--- src/rtl/acq_bank_ctrl.sv ---
// rtl/acq_bank_ctrl.sv - write-side sequencer for the two ping-pong channel banks of an AE capture
// Optional build macro ACQ_MIN_LEN_EN: discard events shorter than MIN_LEN written samples.
module acq_bank_ctrl #(
    parameter int DEPTH   = 200,
    parameter int HOLDOFF = 16,
    parameter int MIN_LEN = 4
) (
    input  logic       clk,
    input  logic       reset,
    input  logic       trigger,
    input  logic       sample_valid,
    input  logic       bank_release,
    input  logic       release_bank,
    output logic       we,
    output logic [8:0] waddr,
    output logic       bank0_full,
    output logic       bank1_full,
    output logic       memorization_completed,
    output logic [7:0] idx_final,
    output logic       overflow,
    output logic [1:0] state
);

    typedef enum logic [1:0] {
        S_IDLE  = 2'd0,
        S_WRITE = 2'd1,
        S_TAIL  = 2'd2,
        S_DONE  = 2'd3
    } state_t;

    localparam logic [7:0] LAST_IDX = 8'(DEPTH - 1);
    localparam logic [7:0] HOLD_CNT = 8'(HOLDOFF);

    state_t     r_state;
    logic       r_bank;
    logic [7:0] r_idx;
    logic [7:0] r_hold;
    logic [1:0] r_pending;
    logic       r_we;
    logic [8:0] r_waddr;
    logic       r_full0;
    logic       r_full1;
    logic       r_done;
    logic [7:0] r_idx_final;
    logic       r_overflow;

    logic       w_accept;
    logic       w_rel_hit;
    logic       w_blocked;
    logic       w_do_write;
    logic       w_wrap;
    logic       w_keep;
    logic [1:0] w_rel_mask;
    logic [1:0] w_pend_set;

    // A sample belongs to the event if it starts one or arrives while one is open.
    assign w_accept   = sample_valid &&
                        ((r_state == S_WRITE) || (r_state == S_TAIL) ||
                         ((r_state == S_IDLE) && trigger));
    // A release landing on the same cycle as a write into that bank frees it in time.
    assign w_rel_hit  = bank_release && (release_bank == r_bank);
    assign w_blocked  = r_pending[r_bank] && !w_rel_hit;
    assign w_do_write = w_accept && !w_blocked;
    assign w_wrap     = (r_idx == LAST_IDX);
    assign w_rel_mask = bank_release ? (release_bank ? 2'b10 : 2'b01) : 2'b00;

    always_comb begin
        w_pend_set = 2'b00;
        if (w_do_write && w_wrap)
            w_pend_set[r_bank] = 1'b1;
        if ((r_state == S_DONE) && w_keep && (r_idx != 8'd0))
            w_pend_set[r_bank] = 1'b1;
    end

`ifdef ACQ_MIN_LEN_EN
    logic       r_ev_bank;
    logic [7:0] r_ev_idx;
    logic [7:0] r_ev_len;

    always_ff @(posedge clk or posedge reset) begin
        if (reset) begin
            r_ev_bank <= 1'b0;
            r_ev_idx  <= 8'd0;
            r_ev_len  <= 8'd0;
        end else if ((r_state == S_IDLE) && sample_valid && trigger) begin
            r_ev_bank <= r_bank;
            r_ev_idx  <= r_idx;
            r_ev_len  <= w_do_write ? 8'd1 : 8'd0;
        end else if (w_do_write && (r_ev_len != 8'hFF)) begin
            r_ev_len  <= r_ev_len + 8'd1;
        end
    end

    assign w_keep = (r_ev_len >= 8'(MIN_LEN));
`else
    logic w_unused_min_len;
    assign w_unused_min_len = (MIN_LEN > 0);
    assign w_keep           = 1'b1;
`endif

    always_ff @(posedge clk or posedge reset) begin
        if (reset) begin
            r_state     <= S_IDLE;
            r_bank      <= 1'b0;
            r_idx       <= 8'd0;
            r_hold      <= 8'd0;
            r_pending   <= 2'b00;
            r_we        <= 1'b0;
            r_waddr     <= 9'd0;
            r_full0     <= 1'b0;
            r_full1     <= 1'b0;
            r_done      <= 1'b0;
            r_idx_final <= 8'd0;
            r_overflow  <= 1'b0;
        end else begin
            r_we      <= 1'b0;
            r_full0   <= 1'b0;
            r_full1   <= 1'b0;
            r_done    <= 1'b0;
            r_pending <= (r_pending & ~w_rel_mask) | w_pend_set;

            if (w_accept && w_blocked)
                r_overflow <= 1'b1;

            if (w_do_write) begin
                r_we        <= 1'b1;
                r_waddr     <= {r_bank, r_idx};
                r_idx_final <= r_idx;
                if (w_wrap) begin
                    r_full0 <= ~r_bank;
                    r_full1 <= r_bank;
                    r_bank  <= ~r_bank;
                    r_idx   <= 8'd0;
                end else begin
                    r_idx   <= r_idx + 8'd1;
                end
            end

            case (r_state)
                S_IDLE: begin
                    if (sample_valid && trigger) begin
                        r_state <= S_WRITE;
                        r_hold  <= 8'd0;
                    end
                end
                S_WRITE: begin
                    if (sample_valid && !trigger) begin
                        r_hold  <= 8'd1;
                        r_state <= (HOLD_CNT == 8'd1) ? S_DONE : S_TAIL;
                    end
                end
                S_TAIL: begin
                    if (sample_valid) begin
                        if (trigger) begin
                            r_hold  <= 8'd0;
                            r_state <= S_WRITE;
                        end else begin
                            r_hold <= r_hold + 8'd1;
                            if ((r_hold + 8'd1) == HOLD_CNT)
                                r_state <= S_DONE;
                        end
                    end
                end
                S_DONE: begin
                    r_state <= S_IDLE;
                    r_hold  <= 8'd0;
                    // An event ending exactly on a bank boundary was already handed over by bankN_full.
                    if (w_keep) begin
                        if (r_idx != 8'd0) begin
                            r_done <= 1'b1;
                            r_bank <= ~r_bank;
                            r_idx  <= 8'd0;
                        end
                    end
`ifdef ACQ_MIN_LEN_EN
                    else begin
                        r_bank <= r_ev_bank;
                        r_idx  <= r_ev_idx;
                    end
`endif
                end
                default: r_state <= S_IDLE;
            endcase
        end
    end

    assign we                     = r_we;
    assign waddr                  = r_waddr;
    assign bank0_full             = r_full0;
    assign bank1_full             = r_full1;
    assign memorization_completed = r_done;
    assign idx_final              = r_idx_final;
    assign overflow               = r_overflow;
    assign state                  = r_state;

endmodule

--- config.mk ---
export PLATFORM = ihp-sg13g2
export DESIGN_NAME = acq_bank_ctrl
export DESIGN_NICKNAME = d
export VERILOG_FILES = /design/src/rtl/acq_bank_ctrl.sv
export SDC_FILE = /design/constraint.sdc
export NUM_CORES = 1
export LEC_CHECK = 0
export ABC_AREA = 0
export BUFFER_PORTS_ARGS = -buffer_cell sg13g2_buf_2
export CORE_ASPECT_RATIO = 0.9
export CORE_MARGIN = 30
export CORE_UTILIZATION = 56
export DETAILED_ROUTE_END_ITERATION = 16
export PLACE_DENSITY = 0.81
export SKIP_CTS_REPAIR_TIMING = 1
export SLEW_MARGIN = 40
export SYNTH_ARGS = -nofsm -noshare
export SYNTH_HDL_FRONTEND = slang
export SYNTH_SLANG_ARGS = --single-unit
--- constraint.sdc ---
create_clock -name clk -period 1.3 [get_ports clk]
set_input_delay 0.195 -clock clk [delete_from_list [all_inputs] [get_ports clk]]
set_output_delay 0.195 -clock clk [all_outputs]
set_load 0.005 [all_outputs]
==> flow_summary.json <==
{
  "fin_cells": 240,
  "end_kind": "register",
  "slowest_stage": "dfrbpq_1",
  "p_per_area_nw_per_um2": 941,
  "avgSynthCellArea_um2": 17.1,
  "gp_congestion": 0.523,
  "crit_path_start_kind": "register",
  "cp_top_family": "compound AO/OA/AOI/OAI gates",
  "routedWlPerCell_um": 22.7,
  "holdWs_ns": 0.231,
  "drv_fanout": 0,
  "initial_core_util": 0.567,
  "hold_path.startpoint": "release_bank",
  "n_antenna_cell": 0,
  "synth_warnings": 1,
  "grt_max_degree": 9,
  "area_growth_pct": 12.8,
  "cts_tree": "built",
  "crit_fanout": 7,
  "die_area_um2": 18500,
  "stdcell_area_um2": 3660,
  "ff2ff_path_depth": 6,
  "finalMaxSlewViolations": 0,
  "path_cells": "xnor2_1 -> a22oi_1 -> nor3_2 -> buf_8 -> a21oi_2 -> xnor2_1",
  "firstDrtPassIters": 4,
  "rrSetupSlack_ns": 0.10,
  "rows": 19,
  "holdPathStages": 3,
  "netlist_area_um2": 3240,
  "drtIter0Drc": 41,
  "hpwl_um": 4260,
  "period_share": 0.922,
  "cp_num_buf_inv": 1,
  "clk_latency_ns": 0.22,
  "min_path_type": "input pin to register",
  "path_class": "register to register",
  "ios": 30,
  "place_area_um2": 3450,
  "viasPerCell": 5.83,
  "maxSlewHeadroom": 0.893,
  "globalRoute.totalOverflow": 0,
  "cts_buffers": 9,
  "final_common_cell": "dfrbpq_1",
  "hold_end": "r_pending[0]$_DFF_PP0_",
  "finalSetupViolations": 0,
  "finalCriticalPeriod_ns": 1.20,
  "drt_wl_total_um": 5440,
  "worstReg2RegStart": "r_bank$_DFF_PP0_",
  "p_leak_nw": 149,
  "fmax_ghz": 0.835,
  "status": "completed",
  "mostFrequentLayoutCells": "dfrbpq_1 (35), buf_2 (31), o21ai_1 (20), inv_1 (19), buf_1 (17)",
  "grt_pass1_wl_um": 8550,
  "clock_path_buffers": 2,
  "vdd_drop_max_uv": 10000,
  "fin_ws_ns": 0.102,
  "utilization": 0.639,
  "regToRegEndpoint": "r_bank$_DFF_PP0_",
  "cpMostUsedCell": "xnor2_1",
  "postRouteAntennaNets": 0,
  "cpPeakStageDelay_ns": 0.25,
  "drcViolationCount": 0,
  "cp.required_ns": 1.39,
  "grt_pass1_vias": 1438,
  "layout.nets": 243,
  "finClkSkew_ns": 0.00482,
  "cap_violations": 0,
  "synth_nets": 196,
  "tightestPinTransition_ns": 0.269,
  "drive_above_1_share": 0.204,
  "hold_viol": 0,
  "taps": 0,
  "clk_pin_slew_worst_paths_ns": 0.04,
  "die_h_um": 132,
  "synth-seq-cells": 35,
  "cts_root_buf": "buf_4",
  "grtUsageTotal": 0.0414,
  "vias": 1398,
  "syn_inst": 190,
  "yosysUniqueCellTypes": 29,
  "coreArea_um2": 5720,
  "ys_seq_area_frac": 0.529,
  "die_x_um": 140,
  "place_inst": 221,
  "grt_antenna_before_repair": 0,
  "io_buffers": 29,
  "htreeDepth": 3,
  "arrival_ns": 1.29,
  "dpl_worst_slack_ns": 0.0739,
  "cts_sinks": 35
}
[per-stage QoR]
stage          power [mW]  TNS (ns)
2_1_floorplan        2.70         0
3_3_place_gp         2.94         0
3_5_place_dp         2.95         0
5_1_grt              3.64  -0.00833
6_report             3.44         0
4_1_cts              3.46         0
[logic make-up after synthesis]
family                    count (synthesis)  share of synthesized area
xor gates and xnor gates                  5                     0.0224
buffers and inverters                    28                     0.0817
AOI/OAI and AO/OA                        42                      0.130
and+or+nand+nor                          73                      0.198
DFF                                      35                      0.529
muxes                                     7                     0.0392
[cells in the mapped netlist (all sizes together)]
library cell,n,area [um^2]
buf,14,189
a221oi,1,14.5
inv,14,76.2
nand3,11,99.8
xor2,1,14.5
mux2,7,127
a21o,6,76.2
xnor2,4,58.1
nor2b,6,54.4
nand4,1,10.9
nand2,17,127
nor3,6,61.7
a22oi,5,54.2
or3,2,27.2
nor2,11,79.8
o21ai,20,181
a21oi,10,96.2
and2,7,63.5
nor4,2,21.8
nand2b,6,54.4
dfrbpq,35,1710
or2,4,39.9
[sequential cells by signal, indices dropped and copies added, names as in the netlist]
name,cells
we,1
bank1_full,1
state,2
r_idx,8
r_bank,1
memorization_completed,1
bank0_full,1
overflow,1
r_pending,2
waddr,9
r_hold,8
[tightest hold or removal path: cells and delay by family]
kind / cells / cell delay, ns
AOI/OAI and AO/OA: 2 / 0.11
buffers and inverters: 1 / 0.07
[power by group]
part           switching (mW)  total [mW]  internal [mW]
sequential              0.196        2.12           1.92
combinational           0.378       0.818          0.440
clock                   0.238       0.503          0.265
[per-layer routing]
metal / vias to the layer above / track usage / routed length, um
Metal4: 0 / 0 / 94
Metal2: 615 / 0.0993 / 2810
Metal1: 763 / - / -
Metal3: 20 / 0.0695 / 2540
Metal5: - / 0 / 0
[cell type report]
class,instances,area (um^2)
flip-flops and latches,35,1710
fillers,291,2060
inverters,14,76.2
repair buffers,50,443
clock inverters,5,27.2
clock buffers,9,131
multi-input cells,127,1270
[how the worst max path moves through the flow]
stage,depth (start not counted),slack (ns),startpoint,end
2_1_floorplan,6,0.15,state[0]$_DFFE_PP0P_,waddr[6]$_DFFE_PP0P_
3_3_place_gp,6,0.13,trigger,waddr[7]$_DFFE_PP0P_
3_5_place_dp,7,0.07,trigger,r_pending[1]$_DFF_PP0_
4_1_cts,6,0.09,state[1]$_DFFE_PP0P_,r_pending[1]$_DFF_PP0_
5_1_grt,6,-0.008,r_bank$_DFF_PP0_,r_pending[0]$_DFF_PP0_
6_report,6,0.10,r_bank$_DFF_PP0_,r_bank$_DFF_PP0_
(Power assumes the default switching activity.)
